===== src/rtl/hft_pkg.sv =====
// Shared definitions for the order transmit path: frame constants,
// side encoding, tx FSM states and the frame byte selector.
package hft_pkg;

    localparam logic [7:0] FRAME_HDR = 8'hA5;
    localparam int         FRAME_LEN = 12;

    localparam logic SIDE_BUY  = 1'b0;
    localparam logic SIDE_SELL = 1'b1;

    typedef enum logic [1:0] {
        ST_IDLE,
        ST_SEND,
        ST_ACK,
        ST_DONE
    } tx_state_e;

    // Byte idx of a frame; byte 11 is the XOR of bytes 1..10.
    function automatic logic [7:0] frame_byte(
        input logic [3:0]  idx,
        input logic [7:0]  addr,
        input logic        side,
        input logic [31:0] price,
        input logic [31:0] vol
    );
        logic [7:0] side_b;
        logic [7:0] csum;
        side_b = (side == SIDE_SELL) ? 8'h01 : 8'h00;
        csum = addr ^ side_b
             ^ price[31:24] ^ price[23:16] ^ price[15:8] ^ price[7:0]
             ^ vol[31:24] ^ vol[23:16] ^ vol[15:8] ^ vol[7:0];
        case (idx)
            4'd0:    frame_byte = FRAME_HDR;
            4'd1:    frame_byte = addr;
            4'd2:    frame_byte = side_b;
            4'd3:    frame_byte = price[31:24];
            4'd4:    frame_byte = price[23:16];
            4'd5:    frame_byte = price[15:8];
            4'd6:    frame_byte = price[7:0];
            4'd7:    frame_byte = vol[31:24];
            4'd8:    frame_byte = vol[23:16];
            4'd9:    frame_byte = vol[15:8];
            4'd10:   frame_byte = vol[7:0];
            4'd11:   frame_byte = csum;
            default: frame_byte = 8'h00;
        endcase
    endfunction

endpackage


===== src/rtl/rr_arbiter.sv =====
// Combinational round-robin pick: first asserted req at or after ptr.
// Ports: req, ptr in; gnt_idx, gnt_valid out.
module rr_arbiter #(
    parameter int NUM_SYS = 2,
    parameter int IDX_W   = 1
) (
    input  logic [NUM_SYS-1:0] req,
    input  logic [IDX_W-1:0]   ptr,
    output logic [IDX_W-1:0]   gnt_idx,
    output logic               gnt_valid
);

    int j;

    // Walk downward in search distance so the closest request wins last.
    always_comb begin
        gnt_valid = 1'b0;
        gnt_idx   = '0;
        j         = 0;
        for (int k = NUM_SYS - 1; k >= 0; k--) begin
            j = int'(ptr) + k;
            if (j >= NUM_SYS) begin
                j = j - NUM_SYS;
            end
            if (req[j]) begin
                gnt_valid = 1'b1;
                gnt_idx   = IDX_W'(j);
            end
        end
    end

endmodule


===== src/rtl/tx_mux.sv =====
// Buffers one order record per system, round-robin selects one and
// serializes it as a 12-byte frame over a start/busy UART handshake.
// Ports: sys_* record inputs and sys_busy; tx_byte/tx_start/tx_busy to
// the UART; frame_done pulse; saturating drop_cnt.
module tx_mux
    import hft_pkg::*;
#(
    parameter int NUM_SYS = 2
) (
    input  logic                    clk,
    input  logic                    reset_n,
    input  logic [NUM_SYS*32-1:0]   sys_price,
    input  logic [NUM_SYS*32-1:0]   sys_vol,
    input  logic [NUM_SYS-1:0]      sys_side,
    input  logic [NUM_SYS-1:0]      sys_dv,
    output logic [NUM_SYS-1:0]      sys_busy,
    output logic [7:0]              tx_byte,
    output logic                    tx_start,
    input  logic                    tx_busy,
    output logic                    frame_done,
    output logic [15:0]             drop_cnt
);

    localparam int IDX_W = (NUM_SYS > 1) ? $clog2(NUM_SYS) : 1;

    logic [31:0]        price_q [NUM_SYS];
    logic [31:0]        vol_q   [NUM_SYS];
    logic [NUM_SYS-1:0] side_q;
    logic [NUM_SYS-1:0] hold_valid_q;

    tx_state_e          state_q;
    logic [IDX_W-1:0]   rr_ptr_q;
    logic [3:0]         idx_q;
    logic [7:0]         tx_byte_q;
    logic [7:0]         fr_addr_q;
    logic               fr_side_q;
    logic [31:0]        fr_price_q;
    logic [31:0]        fr_vol_q;
    logic [15:0]        drop_q;
    logic [15:0]        drop_d;

    logic [IDX_W-1:0]   gnt_idx;
    logic               gnt_valid;
    logic               grant;
    logic [NUM_SYS-1:0] clr;
    logic [NUM_SYS-1:0] drop;
    logic [4:0]         drop_inc;
    logic [16:0]        drop_sum;
    logic               last_byte;

    rr_arbiter #(
        .NUM_SYS (NUM_SYS),
        .IDX_W   (IDX_W)
    ) u_arb (
        .req       (hold_valid_q),
        .ptr       (rr_ptr_q),
        .gnt_idx   (gnt_idx),
        .gnt_valid (gnt_valid)
    );

    assign grant     = (state_q == ST_IDLE) && gnt_valid;
    assign last_byte = (idx_q == 4'(FRAME_LEN - 1));

    // A slot being granted this cycle may accept a new record at once.
    always_comb begin
        clr      = '0;
        drop     = '0;
        drop_inc = '0;
        for (int i = 0; i < NUM_SYS; i++) begin
            clr[i]   = grant && (gnt_idx == IDX_W'(i));
            drop[i]  = sys_dv[i] && hold_valid_q[i] && !clr[i];
            drop_inc = drop_inc + 5'(drop[i]);
        end
        drop_sum = {1'b0, drop_q} + 17'(drop_inc);
        drop_d   = drop_sum[16] ? 16'hFFFF : drop_sum[15:0];
    end

    always_ff @(posedge clk or negedge reset_n) begin
        if (!reset_n) begin
            hold_valid_q <= '0;
            side_q       <= '0;
            drop_q       <= '0;
            for (int i = 0; i < NUM_SYS; i++) begin
                price_q[i] <= '0;
                vol_q[i]   <= '0;
            end
        end else begin
            drop_q <= drop_d;
            for (int i = 0; i < NUM_SYS; i++) begin
                if (sys_dv[i] && (!hold_valid_q[i] || clr[i])) begin
                    price_q[i]      <= sys_price[i*32 +: 32];
                    vol_q[i]        <= sys_vol[i*32 +: 32];
                    side_q[i]       <= sys_side[i];
                    hold_valid_q[i] <= 1'b1;
                end else if (clr[i]) begin
                    hold_valid_q[i] <= 1'b0;
                end
            end
        end
    end

    always_ff @(posedge clk or negedge reset_n) begin
        if (!reset_n) begin
            state_q    <= ST_IDLE;
            rr_ptr_q   <= '0;
            idx_q      <= '0;
            tx_byte_q  <= 8'h00;
            fr_addr_q  <= 8'h00;
            fr_side_q  <= SIDE_BUY;
            fr_price_q <= '0;
            fr_vol_q   <= '0;
        end else begin
            unique case (state_q)
                ST_IDLE: begin
                    if (gnt_valid) begin
                        fr_addr_q  <= 8'(gnt_idx);
                        fr_side_q  <= side_q[gnt_idx];
                        fr_price_q <= price_q[gnt_idx];
                        fr_vol_q   <= vol_q[gnt_idx];
                        if (gnt_idx == IDX_W'(NUM_SYS - 1)) begin
                            rr_ptr_q <= '0;
                        end else begin
                            rr_ptr_q <= gnt_idx + IDX_W'(1);
                        end
                        idx_q     <= 4'd0;
                        tx_byte_q <= FRAME_HDR;
                        state_q   <= ST_SEND;
                    end
                end
                ST_SEND: begin
                    state_q <= ST_ACK;
                end
                ST_ACK: begin
                    if (tx_busy) begin
                        state_q <= ST_DONE;
                    end
                end
                ST_DONE: begin
                    if (!tx_busy) begin
                        if (last_byte) begin
                            state_q <= ST_IDLE;
                        end else begin
                            idx_q     <= idx_q + 4'd1;
                            tx_byte_q <= frame_byte(idx_q + 4'd1, fr_addr_q,
                                                    fr_side_q, fr_price_q,
                                                    fr_vol_q);
                            state_q   <= ST_SEND;
                        end
                    end
                end
                default: state_q <= ST_IDLE;
            endcase
        end
    end

    assign sys_busy   = hold_valid_q;
    assign tx_byte    = tx_byte_q;
    assign tx_start   = (state_q == ST_SEND);
    assign frame_done = (state_q == ST_DONE) && !tx_busy && last_byte;
    assign drop_cnt   = drop_q;

endmodule


===== config.mk =====
export PLATFORM = ihp-sg13g2
export DESIGN_NAME = tx_mux
export DESIGN_NICKNAME = d
export VERILOG_FILES = /design/src/rtl/hft_pkg.sv /design/src/rtl/rr_arbiter.sv /design/src/rtl/tx_mux.sv
export SDC_FILE = /design/constraint.sdc
export NUM_CORES = 1
export LEC_CHECK = 0
export ABC_AREA = 1
export BUFFER_PORTS_ARGS = -buffer_cell sg13g2_buf_2
export CAP_MARGIN = 20
export CORE_UTILIZATION = 57
export CTS_CLUSTER_DIAMETER = 80
export CTS_CLUSTER_SIZE = 5
export DETAILED_ROUTE_END_ITERATION = 16
export HOLD_SLACK_MARGIN = 0.05
export PLACE_DENSITY = 0.82
export SETUP_SLACK_MARGIN = 0.15
export SYNTH_ARGS = -nofsm -noshare
export SYNTH_HDL_FRONTEND = slang
export SYNTH_SLANG_ARGS = --single-unit

===== constraint.sdc =====
create_clock -name clk -period 2.1 [get_ports clk]
set_input_delay 0.21 -clock clk [delete_from_list [all_inputs] [get_ports clk]]
set_output_delay 0.21 -clock clk [all_outputs]
set_load 0.02 [all_outputs]

# == Word level (Yosys, flattened, before mapping) ==
# Index checks and enable logic that the tools add are counted.
# classes
n_addsub,7
bitwise,11
n_mux,41
order_cmp,6
reduce_logical,26
n_eq_ne,19
# ops
operator,count
$mux W32,8
$pmux W8 S12,1
$lt A32 B3 Y1 const B,2
$xor A8 B8 Y8,7
$ge A32 B3 Y1 const B,1
$sub A32 B3 Y32 const B,1
$mux W8,3
$eq A4 B4 Y1 const B,5
$mux W1,19
$add A16 B2 Y17,1
$eq A4 B3 Y1 const B,4
$mux W16,1
$pmux W8 S2,1
$mux W4,3
$logic_and A1 B1 Y1,11
$eq A4 B2 Y1 const B,2
$ne A2 B2 Y1 const B,4
$pmux W2 S4,1
$pmux W4 S2,1
$xor A1 B8 Y8,1
$mux W2,3
$reduce_bool A2 Y1,3
$logic_not A1 Y1,5
$add A4 B1 Y4 const B,1
19 further kinds,21
# totals
input_bits,135
out_inout_bits,28
wordCells,127
register_bits,229

# == Longest topological paths before layout ==
# Gate-level depths: netlist (run 1).
# logic_depth
ltp_word,15
mapped_depth,18
depth_no_buf,16

# == Hierarchy ==
# From an unflattened synthesis (run 1), not the netlist that was laid out.
# hier_totals
cells_unflattened,962
hier_area_um2,18826.7
# by_module_without_submodules
module,seq_area_each_um2,area_each_um2,cells_per_inst,n_inst
tx_mux,11218.4,18785.0,958,1
rr_arbiter,0.0,41.7,4,1

# == Least setup slack after synthesis (run 1) ==
# Ideal clock, no wire load.
# synth_path
path_type,register to register
startpoint,register hold_valid_q[0] (netlist: sys_busy[0])
endpoint,register drop_q[11] (netlist: drop_cnt[11])
required_time_ps,1982
stages_incl_launch_ff,18
setup_ps,118
slack_ps,72
synth_period_minus_slack_ps,2028
arrival_ps,1910
n_path_buf,4
path_cell_list,dfrbpq_1 > nor2_2 > nor2_2 > nand2_2 > buf_8 > nand3_1 > nand2_1 > a21oi_2 > nor3_2 > nand4_1 > buf_4 > nor3_2 > nand4_1 > nor3_2 > nand4_1 > buf_4 > buf_16 > nand2_2
# synth_between
elab_chain_len,12
word_cells_on_any_way,22
classes_between,add/sub (2); mux (11); bitwise (1); reduce/logical (8)
# synth_lines
element,line,rtl
from (decl),tx_mux.sv:29,logic [NUM_SYS-1:0] hold_valid_q;
from (signal assigned),tx_mux.sv:80,hold_valid_q <= '0;
"from (signal, indexed assignment)",tx_mux.sv:94,hold_valid_q[i] <= 1'b1;
"from (signal, indexed assignment)",tx_mux.sv:96,hold_valid_q[i] <= 1'b0;
$mux W1 (not written as such) (3 in series),rr_arbiter.sv:25,if (req[j]) begin
$mux W1 (2 in series),rr_arbiter.sv:25,
$logic_and A1 B1 Y1 or $not A1 Y1 (tied branches),"tx_mux.sv:61, tx_mux.sv:70",
$logic_and A1 B1 Y1,tx_mux.sv:70,clr[i] = grant && (gnt_idx == IDX_W'(i));
$logic_not A1 Y1,tx_mux.sv:71,drop[i] = sys_dv[i] && hold_valid_q[i] && !clr[i];
$logic_and A1 B1 Y1,tx_mux.sv:71,
$add A1 B1 Y2 (*),tx_mux.sv:72,drop_inc = drop_inc + 5'(drop[i]);
$add A16 B2 Y17 (*),tx_mux.sv:74,"drop_sum = {1'b0, drop_q} + 17'(drop_inc);"
$mux W16 (*),tx_mux.sv:75,drop_d = drop_sum[16] ? 16'hFFFF : drop_sum[15:0];
named net drop_d[11],tx_mux.sv:40,logic [15:0] drop_d;
to (signal assigned),tx_mux.sv:88,drop_q <= drop_d;
to (decl),tx_mux.sv:39,logic [15:0] drop_q;
# Mark *: on every way through the listed nets, which the timed path passes. The rest lies on a longest branch. The select of a mux whose other input is x is not followed.
# A chain may end at the register's enable or synchronous reset.

# == Final worst setup path (run 1) ==
# layout_path
startpoint,register hold_valid_q[0] (netlist: sys_busy[0])
endpoint,register drop_q[10] (netlist: drop_cnt[10])
# The elaborated chain is that of the path after synthesis.

==> impl_metrics.env, run 1 <==
export IMPL_fmax_mhz=503.0
export IMPL_pwr_share_seq_pct=52.0
export IMPL_die_area_um2=46890
export IMPL_nWellTaps=0
export IMPL_p_leak_uw=0.7648
export IMPL_drtPass1Iterations=5
export IMPL_clk_path_buf_depth=3
export IMPL_drv_slew=0
export IMPL_post_route_util_pct=72.55
export IMPL_cp_arrival_ns=2.18
export IMPL_holdCritPathClass="in -> reg"
export IMPL_vias=8126
export IMPL_wl_mm=39.65
export IMPL_wl_per_cell_um=31.25
export IMPL_drv_fanout=0
export IMPL_max_slew_margin_rel_pct=83.53
export IMPL_critPathRequiredTime_ns=2.30
export IMPL_power_internal_uw=14240
export IMPL_portBuffers=162
export IMPL_final_cell_mix="dfrbpq_1 (225), nand2_1 (188), buf_2 (170)"
export IMPL_clkSinkCount=229
export IMPL_pwr_density_cell_nw_per_um2=798.1
export IMPL_grt_usage_pct=11.02
export IMPL_p_switching_uw=4376
export IMPL_synth_warnings=1
export IMPL_antenna_found_initial=0
export IMPL_clkPwrFrac_pct=27.6
export IMPL_switching_share_pct=23.51
export IMPL_final_common_cell="dfrbpq_1"
export IMPL_finalCriticalPeriod_ns=1.988
export IMPL_cts_tree="built"
export IMPL_finalHoldViolCount=0
export IMPL_gp_congestion=0.5370
export IMPL_syn_num_nets=1096
export IMPL_io_pins=163
export IMPL_cts_root_buf="buf_8"
export IMPL_core_region_area_um2=32150
export IMPL_numCtsBuffers=55
export IMPL_clk_pin_slew_worst_paths_ns=0.02
export IMPL_r2r_end="drop_cnt[10]"
export IMPL_drc=0
export IMPL_placed_area_um2=20680
export IMPL_finalSetupViolations=0
export IMPL_grt_max_degree=9
export IMPL_drtAntennaViolNets=0
export IMPL_grt_pass1_wl_mm=60.10
export IMPL_final_area_um2=23320
export IMPL_layout_drive_gt1_share_pct=20.80
export IMPL_postSynthCellCount=961
export IMPL_rr_worst_depth=18
export IMPL_startpoint_type="register"
export IMPL_grt_ovfl_total=0
export IMPL_cts_hold_buffers=0
export IMPL_post_dp_hpwl_mm=29.54
export IMPL_maxCapViolations=0
export IMPL_syn_area_per_cell_um2=19.55
export IMPL_start_util_pct=58.43
export IMPL_drt_iter0_drc=554
export IMPL_grt_pass1_vias=8311
export IMPL_rows=47
export IMPL_synth_yosys_seq_area_share_pct=59.73
export IMPL_crit_fanout=5
export IMPL_endpoint="drop_cnt[10]"
export IMPL_rr_startpoint="sys_busy[0]"
export IMPL_synth_area_um2=18780
export IMPL_end_kind="register"
export IMPL_ys_types=29
export IMPL_rrSetupSlack_ns=0.11
export IMPL_ir_worst_vdd_mv=13.50
export IMPL_status="completed"
export IMPL_worstMarginPinSlew_ns=0.4130
export IMPL_cp_startpoint="sys_busy[0]"
export IMPL_diodes=0
export IMPL_ys_seq_elements=229
export IMPL_rsz0062_at_grt="true"
export IMPL_cts_htree_levels=3
export IMPL_area_growth_synth_to_final_pct=24.17
export IMPL_fin_worst_skew_ns=0.006399
export IMPL_clkLatencyLatePin_ns=0.31
export IMPL_pwr_share_comb_pct=20.5
export IMPL_criticalPathCategory="reg -> reg"
export IMPL_nNetsFinal=1398
export IMPL_fin_hold_ws_ns=0.08243
export IMPL_layout_worst_path_cycle_share_pct=94.67
export IMPL_die_y_um=216.5
export IMPL_viasPerCell=6.403
export IMPL_die_x_um=216.5
==> power groups by stage <==
stage,registers (uW),clock network (uW),logic [uW]
after floorplan,9330,0,2710
after global placement,9660,0,3500
after detailed placement,9700,0,3630
after CTS,9690,5130,3710
after global routing,9850,5310,4150
final,9680,5130,3810
==> worst min path at each step <==
stage,startpoint,end,slack (ns),depth (start not counted)
final,sys_price[19],price_q[51],0.08,3
after global routing,sys_price[53],price_q[21],0.06,2
after CTS,sys_vol[56],vol_q[24],0.07,2
after detailed placement,price_q[35],price_q[35],0.29,2
after global placement,tx_byte[2],tx_byte[2],0.28,2
after floorplan,price_q[35],price_q[35],0.27,2
==> synthesized netlist by cell type (all sizes together) <==
cell type,instances,area [um^2]
a21o,1,12.70
a21oi,29,268.5
a221oi,8,116.1
a22oi,30,325.5
and2,2,18.14
and3,1,12.70
buf,45,395.5
dfrbpq,229,11220
inv,63,344.7
mux2,116,2105
nand2,207,1546
nand2b,7,63.50
nand3,59,535.2
nand4,11,119.8
nor2,31,239.5
nor2b,7,63.50
nor3,9,103.4
nor4,4,43.55
o21ai,42,381.0
xnor2,49,711.2
xor2,11,159.7
==> logic make-up (layout without fill, tap and decap cells) <==
| group | count (synthesis) | after routing | share of synthesized area [%] |
|---|---|---|---|
| AO/OA/AOI/OAI | 110 | 110 | 5.877 |
| AND/OR/NAND/NOR | 338 | 338 | 14.62 |
| buffers and inverters | 108 | 416 | 3.941 |
| flip-flops | 229 | 229 | 59.73 |
| XOR/XNOR | 60 | 60 | 4.637 |
| multiplexers | 116 | 116 | 11.21 |
==> per-layer routing <==
metal   vias to the layer above  global-route usage (%)  wire length, um
Metal5                        -                 0.05136              101
Metal2                     3772                   28.47            20370
Metal3                      309                   16.52            17020
Metal1                     4036                       -                -
Metal4                        9                  0.3733             2164
==> registers in the layout (all words and copies together), names as in the netlist <==
signal,flops
drop_cnt,16
fr_addr_q,1
fr_price_q,32
fr_side_q,1
fr_vol_q,32
idx_q,4
price_q,64
rr_ptr_q,1
side_q,2
state_q,2
sys_busy,2
tx_byte,8
vol_q,64
==> what timing repair did <==
action | 4_1_cts | 5_1_grt
endpoints found under the hold margin | 0 | 0
endpoints found under the setup margin | 14 | 16
pin swaps | 4 | 13
setup buffers | 3 | 17
resized for setup | 3 | 15
==> layout make-up <==
class,instances,area [um^2]
Sequential cell,229,11230
Inverter,63,346.6
Clock inverter,1,5.443
Multi-Input combinational cell,624,6851
Fill cell,1267,8825
Clock buffer,62,2426
Timing Repair Buffer,290,2469
==> metrics by stage <==
step                setup TNS, ns  setup WS, ns  cells  total power, uW
floorplan                       0       0.07735    961            12040
global placement                0       0.06039   1186            13160
detailed placement        -0.1367      -0.02932   1186            13330
CTS                             0        0.1536   1252            18540
global route              -0.1431      -0.02029   1269            19320
finish                          0        0.1119   1269            18610
==> worst max-delay path, stage by stage (launching register included) <==
cell and delay [ns]:
dfrbpq_2 0.20, nor2_2 0.08, nor2_2 0.05, nand2_2 0.06, nand3_1 0.13, nor2_2 0.10
a21oi_2 0.06, nor3_2 0.13, nand4_1 0.18, nor3_2 0.16, buf_1 0.11, buf_1 0.07
buf_1 0.07, buf_1 0.08, buf_2 0.11, nand3_1 0.11, nand2b_1 0.06, nand2_1 0.07
nand2_2 0.04
No activity file was read; power rests on OpenSTA's default activity.
==> run 2: changes to the inputs <==
==> constraint.sdc (replaced) <==
create_clock -name clk -period 2.1 [get_ports clk]
set_input_delay 0.105 -clock clk [delete_from_list [all_inputs] [get_ports clk]]
set_output_delay 0.105 -clock clk [all_outputs]
set_load 0.02 [all_outputs]
==> run 2 against run 1 <==
Net effect: the flow now finishes with violations (setup timing); sequential share of layout area down 4.3 points; design area up 9.9%; non-clock buffer count up 143; critical endpoint is now drop_cnt[14]; clock-buffer cell count up 6; cell count up 12%; core utilization up 7.2 points; via count up 17%; critical path depth down 2; die area unchanged; first-iteration DRC count up 48%; clock power up 4%; sequential cell count unchanged.
==> impl_metrics.env, run 2 (synthesized netlist as in run 1, its figures left out) <==
export IMPL_status="finished with violations"
export IMPL_violations="setup timing"
export IMPL_post_route_util_pct=79.76
export IMPL_nWellTaps=0
export IMPL_start_util_pct=58.43
export IMPL_max_slew_margin_rel_pct=85.91
export IMPL_clkLatencyLatePin_ns=0.32
export IMPL_final_cell_mix="dfrbpq_1 (225), nand2_1 (192), buf_2 (173)"
export IMPL_grt_pass1_vias=9319
export IMPL_numCtsBuffers=56
export IMPL_criticalPathCategory="reg -> reg"
export IMPL_placed_area_um2=20660
export IMPL_rr_worst_depth=16
export IMPL_finalSetupViolations=13
export IMPL_grt_usage_pct=13.02
export IMPL_area_growth_synth_to_final_pct=36.50
export IMPL_worst_path_buf_inv=4
export IMPL_drtPass1Iterations=7
export IMPL_grt_pass1_wl_mm=70.60
export IMPL_path_cells="inv_4 -> nand2_2 -> buf_1 -> nor2_1 -> nor2_2 -> nand2_1 -> inv_2 -> a21oi_2 -> nor3_2 -> nand4_1 -> nor3_2 -> nand4_1 -> nor3_2 -> buf_1 -> nand2_1 -> o21ai_1"
export IMPL_maxCapViolations=0
export IMPL_drv_fanout=0
export IMPL_cts_tree="built"
export IMPL_critPathRequiredTime_ns=2.27
export IMPL_startpoint_type="register"
export IMPL_cts_root_buf="buf_8"
export IMPL_portBuffers=162
export IMPL_fin_worst_skew_ns=0.01425
export IMPL_drc=0
export IMPL_die_area_um2=46890
export IMPL_drv_slew=0
export IMPL_worstMarginPinSlew_ns=0.3532
export IMPL_final_common_cell="dfrbpq_1"
export IMPL_die_x_um=216.5
export IMPL_core_region_area_um2=32150
export IMPL_fmax_mhz=451.2
export IMPL_finalCriticalPeriod_ns=2.216
export IMPL_io_pins=163
export IMPL_clk_path_buf_depth=3
export IMPL_rows=47
export IMPL_diodes=0
export IMPL_final_area_um2=25640
export IMPL_layout_drive_gt1_share_pct=18.75
export IMPL_rsz0062_at_grt="true"
export IMPL_crit_family="simple AND/OR/NAND/NOR gates"
export IMPL_layout_worst_path_cycle_share_pct=105.5
export IMPL_max_stage_delay_ns=0.23
export IMPL_drt_iter0_drc=820
export IMPL_slowest_stage="nand4_1"
export IMPL_ir_worst_vdd_mv=17.22
export IMPL_finalHoldViolCount=0
export IMPL_setup_slack_ns=-0.1161
export IMPL_whs_path_depth=4
export IMPL_crit_fanout=3
export IMPL_wl_per_cell_um=35.41
export IMPL_drtAntennaViolNets=0
export IMPL_vias=9493
export IMPL_nNetsFinal=1542
export IMPL_cp_arrival_ns=2.38
export IMPL_grt_ovfl_total=0
export IMPL_reg_top3="price_q (64), vol_q (64)"
export IMPL_antenna_found_initial=0
export IMPL_grt_max_degree=9
export IMPL_end_kind="register"
export IMPL_pwr_density_cell_nw_per_um2=752.9
export IMPL_gp_congestion=0.5379
export IMPL_cts_htree_levels=3
export IMPL_clkSinkCount=229
export IMPL_die_y_um=216.5
export IMPL_wl_mm=50.24
export IMPL_path_common_cell="nor3_2"
export IMPL_crit_cells=16
export IMPL_viasPerCell=6.690
export IMPL_holdCritPathClass="in -> reg"
export IMPL_post_dp_hpwl_mm=29.35
export IMPL_p_leak_uw=0.6889
export IMPL_clk_pin_slew_worst_paths_ns=0.02
export IMPL_setup_tns_ns=-0.9097
-- run 2: final cells by class --
class | count | area (um^2)
clock buffers | 68 | 2486
inverters | 63 | 352.0
fillers | 1019 | 6508
repair buffers | 433 | 4728
multi-input cells | 624 | 6837
flip-flops and latches | 229 | 11230
clock inverters | 2 | 12.70
-- run 2: power breakdown --
part           internal (uW)  switching, uW
sequential              8670           1110
clock                   3700           1620
combinational           2070           2140
total                  14400           4860
-- run 2: path summary, 6_finish.rpt --
check / endpoint / from / slack, ns
setup reg to reg: drop_cnt[14] / state_q[0] / -0.12
hold / removal: sys_busy[0] / sys_dv[0] / 0.20
max in group asynchronous: tx_byte[7] / reset_n / 0.80
setup / recovery: drop_cnt[14] / state_q[0] / -0.12
hold reg to reg: tx_byte[2] / tx_byte[2] / 0.30
min in group asynchronous: fr_vol_q[25] / reset_n / 0.43
-- run 2: through the flow --
stage	instances	total power, uW	hold WS [ns]	setup slack (ns)
floorplan	961	12040	0.2020	0.07735
global placement	1184	13160	0.2806	0.04977
CTS	1398	18780	0.1922	0.1607
finish	1419	19300	0.1950	-0.1161
detailed placement	1184	13330	0.2853	-0.1064
global route	1419	19920	0.2230	-0.1839
-- run 2: per-layer routing --
metal | share of wire (%) | wire length, um | track usage (%)
Metal4 | 10 | 5110 | 1.166
Metal2 | 51 | 25590 | 34.64
Metal5 | 0.13 | 64 | 0
Metal3 | 39 | 19480 | 18.28
-- run 2: worst register-to-register path: stages, from the launching register on --
cell,delay [ns]
dfrbpq_2,0.21
inv_4,0.04
nand2_2,0.04
buf_1,0.08
nor2_1,0.07
nor2_2,0.08
nand2_1,0.09
inv_2,0.06
a21oi_2,0.08
nor3_2,0.11
nand4_1,0.17
nor3_2,0.17
nand4_1,0.23
nor3_2,0.20
buf_1,0.16
nand2_1,0.13
o21ai_1,0.16
-- run 2: timing repair --
action	4_1_cts	5_1_grt
pin swaps	6	13
endpoints found under the setup margin	16	16
hold buffers	133	0
setup buffers	11	21
resized for setup	4	13
endpoints found under the hold margin	135	0
==> run 3: changes to the inputs <==
--- a/config.mk
+++ b/config.mk
@@ -8,12 +8,12 @@
 export ABC_AREA = 1
 export BUFFER_PORTS_ARGS = -buffer_cell sg13g2_buf_2
 export CAP_MARGIN = 20
-export CORE_UTILIZATION = 57
+export CORE_UTILIZATION = 51
 export CTS_CLUSTER_DIAMETER = 80
 export CTS_CLUSTER_SIZE = 5
 export DETAILED_ROUTE_END_ITERATION = 16
 export HOLD_SLACK_MARGIN = 0.05
-export PLACE_DENSITY = 0.82
+export PLACE_DENSITY = 0.78
 export SETUP_SLACK_MARGIN = 0.15
 export SYNTH_ARGS = -nofsm -noshare
 export SYNTH_HDL_FRONTEND = slang
==> constraint.sdc (replaced) <==
create_clock -name clk -period 1.98 [get_ports clk]
set_input_delay 0.099 -clock clk [delete_from_list [all_inputs] [get_ports clk]]
set_output_delay 0.099 -clock clk [all_outputs]
set_load 0.02 [all_outputs]
==> run 3 against run 2 <==
Net effect: critical path depth rose by 8; sequential cell count is the same; register-to-register slack better by 0.14 ns; sequential share of layout area down 0.056 points; clock-buffer cell count decreased by 2; wire length fell by 11%; sequential power is 5% higher; first-iteration DRC count decreased by 24%; design area increased by 0.13%; core utilization shrank 8.8 points; the run now ends clean; hold slack improved by 0.028 ns.
==> impl_metrics.env, run 3 (synthesized netlist as in run 1, its figures left out) <==
export IMPL_nWellTaps=0
export IMPL_whs_endpoint="drop_cnt[1]"
export IMPL_die_y_um=226.9
export IMPL_finalHoldViolCount=0
export IMPL_cp_startpoint="state_q[1]"
export IMPL_cts_htree_levels=3
export IMPL_whs_path_depth=6
export IMPL_cts_tree="built"
export IMPL_cp_arrival_ns=2.15
export IMPL_clk_path_buf_depth=3
export IMPL_clkSinkCount=229
export IMPL_drt_iter0_drc=621
export IMPL_ir_worst_vdd_mv=21.17
export IMPL_cts_root_buf="buf_8"
export IMPL_grt_pass1_wl_mm=65.80
export IMPL_layout_worst_path_cycle_share_pct=98.57
export IMPL_gp_congestion=0.5212
export IMPL_finalCriticalPeriod_ns=1.952
export IMPL_viasPerCell=6.180
export IMPL_area_growth_synth_to_final_pct=36.68
export IMPL_layout_drive_gt1_share_pct=18.37
export IMPL_clk_pin_slew_worst_paths_ns=0.02
export IMPL_antenna_found_initial=1
export IMPL_path_cells="inv_2 -> nand2_2 -> nor2_2 -> nand2_2 -> nand3_1 -> nor2_2 -> buf_1 -> buf_1 -> buf_1 -> buf_1 -> buf_1 -> buf_1 -> buf_1 -> buf_1 -> buf_1 -> buf_1 -> buf_1 -> buf_1 -> buf_1 -> buf_1 -> buf_1 -> nor2b_1 -> xnor2_1 -> nand2_1"
export IMPL_pwr_density_cell_nw_per_um2=783.1
export IMPL_fin_worst_skew_ns=0.009597
export IMPL_drtAntennaViolNets=0
export IMPL_portBuffers=162
export IMPL_grt_pass1_vias=8946
export IMPL_setup_tns_ns=0
export IMPL_numCtsBuffers=55
export IMPL_rr_worst_depth=24
export IMPL_drc=0
export IMPL_die_x_um=226.9
export IMPL_diodes=0
export IMPL_io_pins=163
export IMPL_maxCapViolations=0
export IMPL_fill_cells=1438
export IMPL_rsz0062_at_grt="true"
export IMPL_multi_input_area_um2=6844
export IMPL_max_stage_delay_ns=0.20
export IMPL_drv_fanout=0
export IMPL_startpoint_type="register"
export IMPL_r2r_end="drop_cnt[0]"
export IMPL_critPathRequiredTime_ns=2.17
export IMPL_drtPass1Iterations=5
export IMPL_worstMarginPinSlew_ns=0.3419
export IMPL_grt_usage_pct=11.22
export IMPL_max_slew_margin_rel_pct=86.36
export IMPL_core_region_area_um2=36200
export IMPL_start_util_pct=51.89
export IMPL_status="completed"
export IMPL_reg_top3="price_q (64), vol_q (64)"
export IMPL_end_kind="register"
export IMPL_wl_mm=44.66
export IMPL_instances_no_fill=1432
export IMPL_wl_per_cell_um=31.19
export IMPL_grt_max_degree=9
export IMPL_rr_startpoint="state_q[1]"
export IMPL_vias=8850
export IMPL_drv_slew=0
export IMPL_criticalPathCategory="reg -> reg"
export IMPL_nNetsFinal=1557
export IMPL_rows=50
export IMPL_holdCritStartpoint="sys_dv[0]"
export IMPL_final_cell_mix="dfrbpq_1 (225), nand2_1 (191), buf_2 (171)"
export IMPL_holdCritPathClass="in -> reg"
export IMPL_final_common_cell="dfrbpq_1"
export IMPL_fmax_mhz=512.4
export IMPL_finalSetupViolations=0
export IMPL_post_route_util_pct=70.93
export IMPL_rrSetupSlack_ns=0.03
export IMPL_p_leak_uw=0.9169
export IMPL_grt_ovfl_total=0
export IMPL_numPlacedInstances=1191
export IMPL_path_common_cell="buf_1"
export IMPL_slowest_stage="dfrbpq_2"
export IMPL_post_dp_hpwl_mm=30.10
export IMPL_crit_fanout=5
export IMPL_seq_area_um2=11230
export IMPL_clkLatencyLatePin_ns=0.32
export IMPL_die_area_um2=51490
## run 3: repair_timing
item	in CTS	in global routing
pin swaps	3	10
resized for setup	3	12
hold buffers	133	0
setup buffers	1	40
setup endpoints to repair	14	23
endpoints found under the hold margin	135	0
## run 3: where the power goes
group / switching (uW) / internal (uW) / total, uW
registers: 1090 / 9190 / 10300
clock network: 1620 / 3880 / 5500
logic: 2080 / 2230 / 4320
## run 3: area by class of cell
class,count,area share (%)
sequential,229,43.72
multi-input combinational,624,26.66
timing repair buffer,449,18.66
clock buffer,66,9.562
inverter,63,1.378
clock inverter,1,0.02120
## run 3: metal layers
layer | track usage [%] | vias to the layer above | routed length [um]
Metal4 | 0.6288 | 2 | 2916
Metal5 | 0 | - | 4
Metal3 | 16.17 | 338 | 17940
Metal2 | 29.58 | 4149 | 23800
Metal1 | - | 4361 | -
## run 3: critical path, delay by kind of cell, from the launching register on
kind / cells / cell delay, ns
buffers and inverters: 16 / 1.04
and+or+nand+nor: 7 / 0.50
DFF: 1 / 0.20
xor gates and xnor gates: 1 / 0.10
## run 3: how the worst max path moves through the flow
| stage | end | depth (start not counted) |
|---|---|---|
| after floorplan | drop_cnt[11] | 17 |
| after global placement | drop_cnt[8] | 15 |
| after detailed placement | drop_cnt[10] | 15 |
| after CTS | drop_cnt[2] | 15 |
| after global routing | drop_cnt[0] | 24 |
| final | drop_cnt[0] | 24 |
## run 3: stage by stage
step | hold slack (ns) | setup slack, ns | power, uW | cell area [um^2]
after floorplan | 0.1960 | -0.04265 | 12760 | 18790
after global placement | 0.2776 | 0.1072 | 14020 | 20700
after detailed placement | 0.2794 | 0.001393 | 14160 | 20700
after CTS | 0.1687 | 0.1594 | 19830 | 25350
after global routing | 0.2346 | -0.1595 | 20870 | 25670
final | 0.2229 | 0.02840 | 20110 | 25670
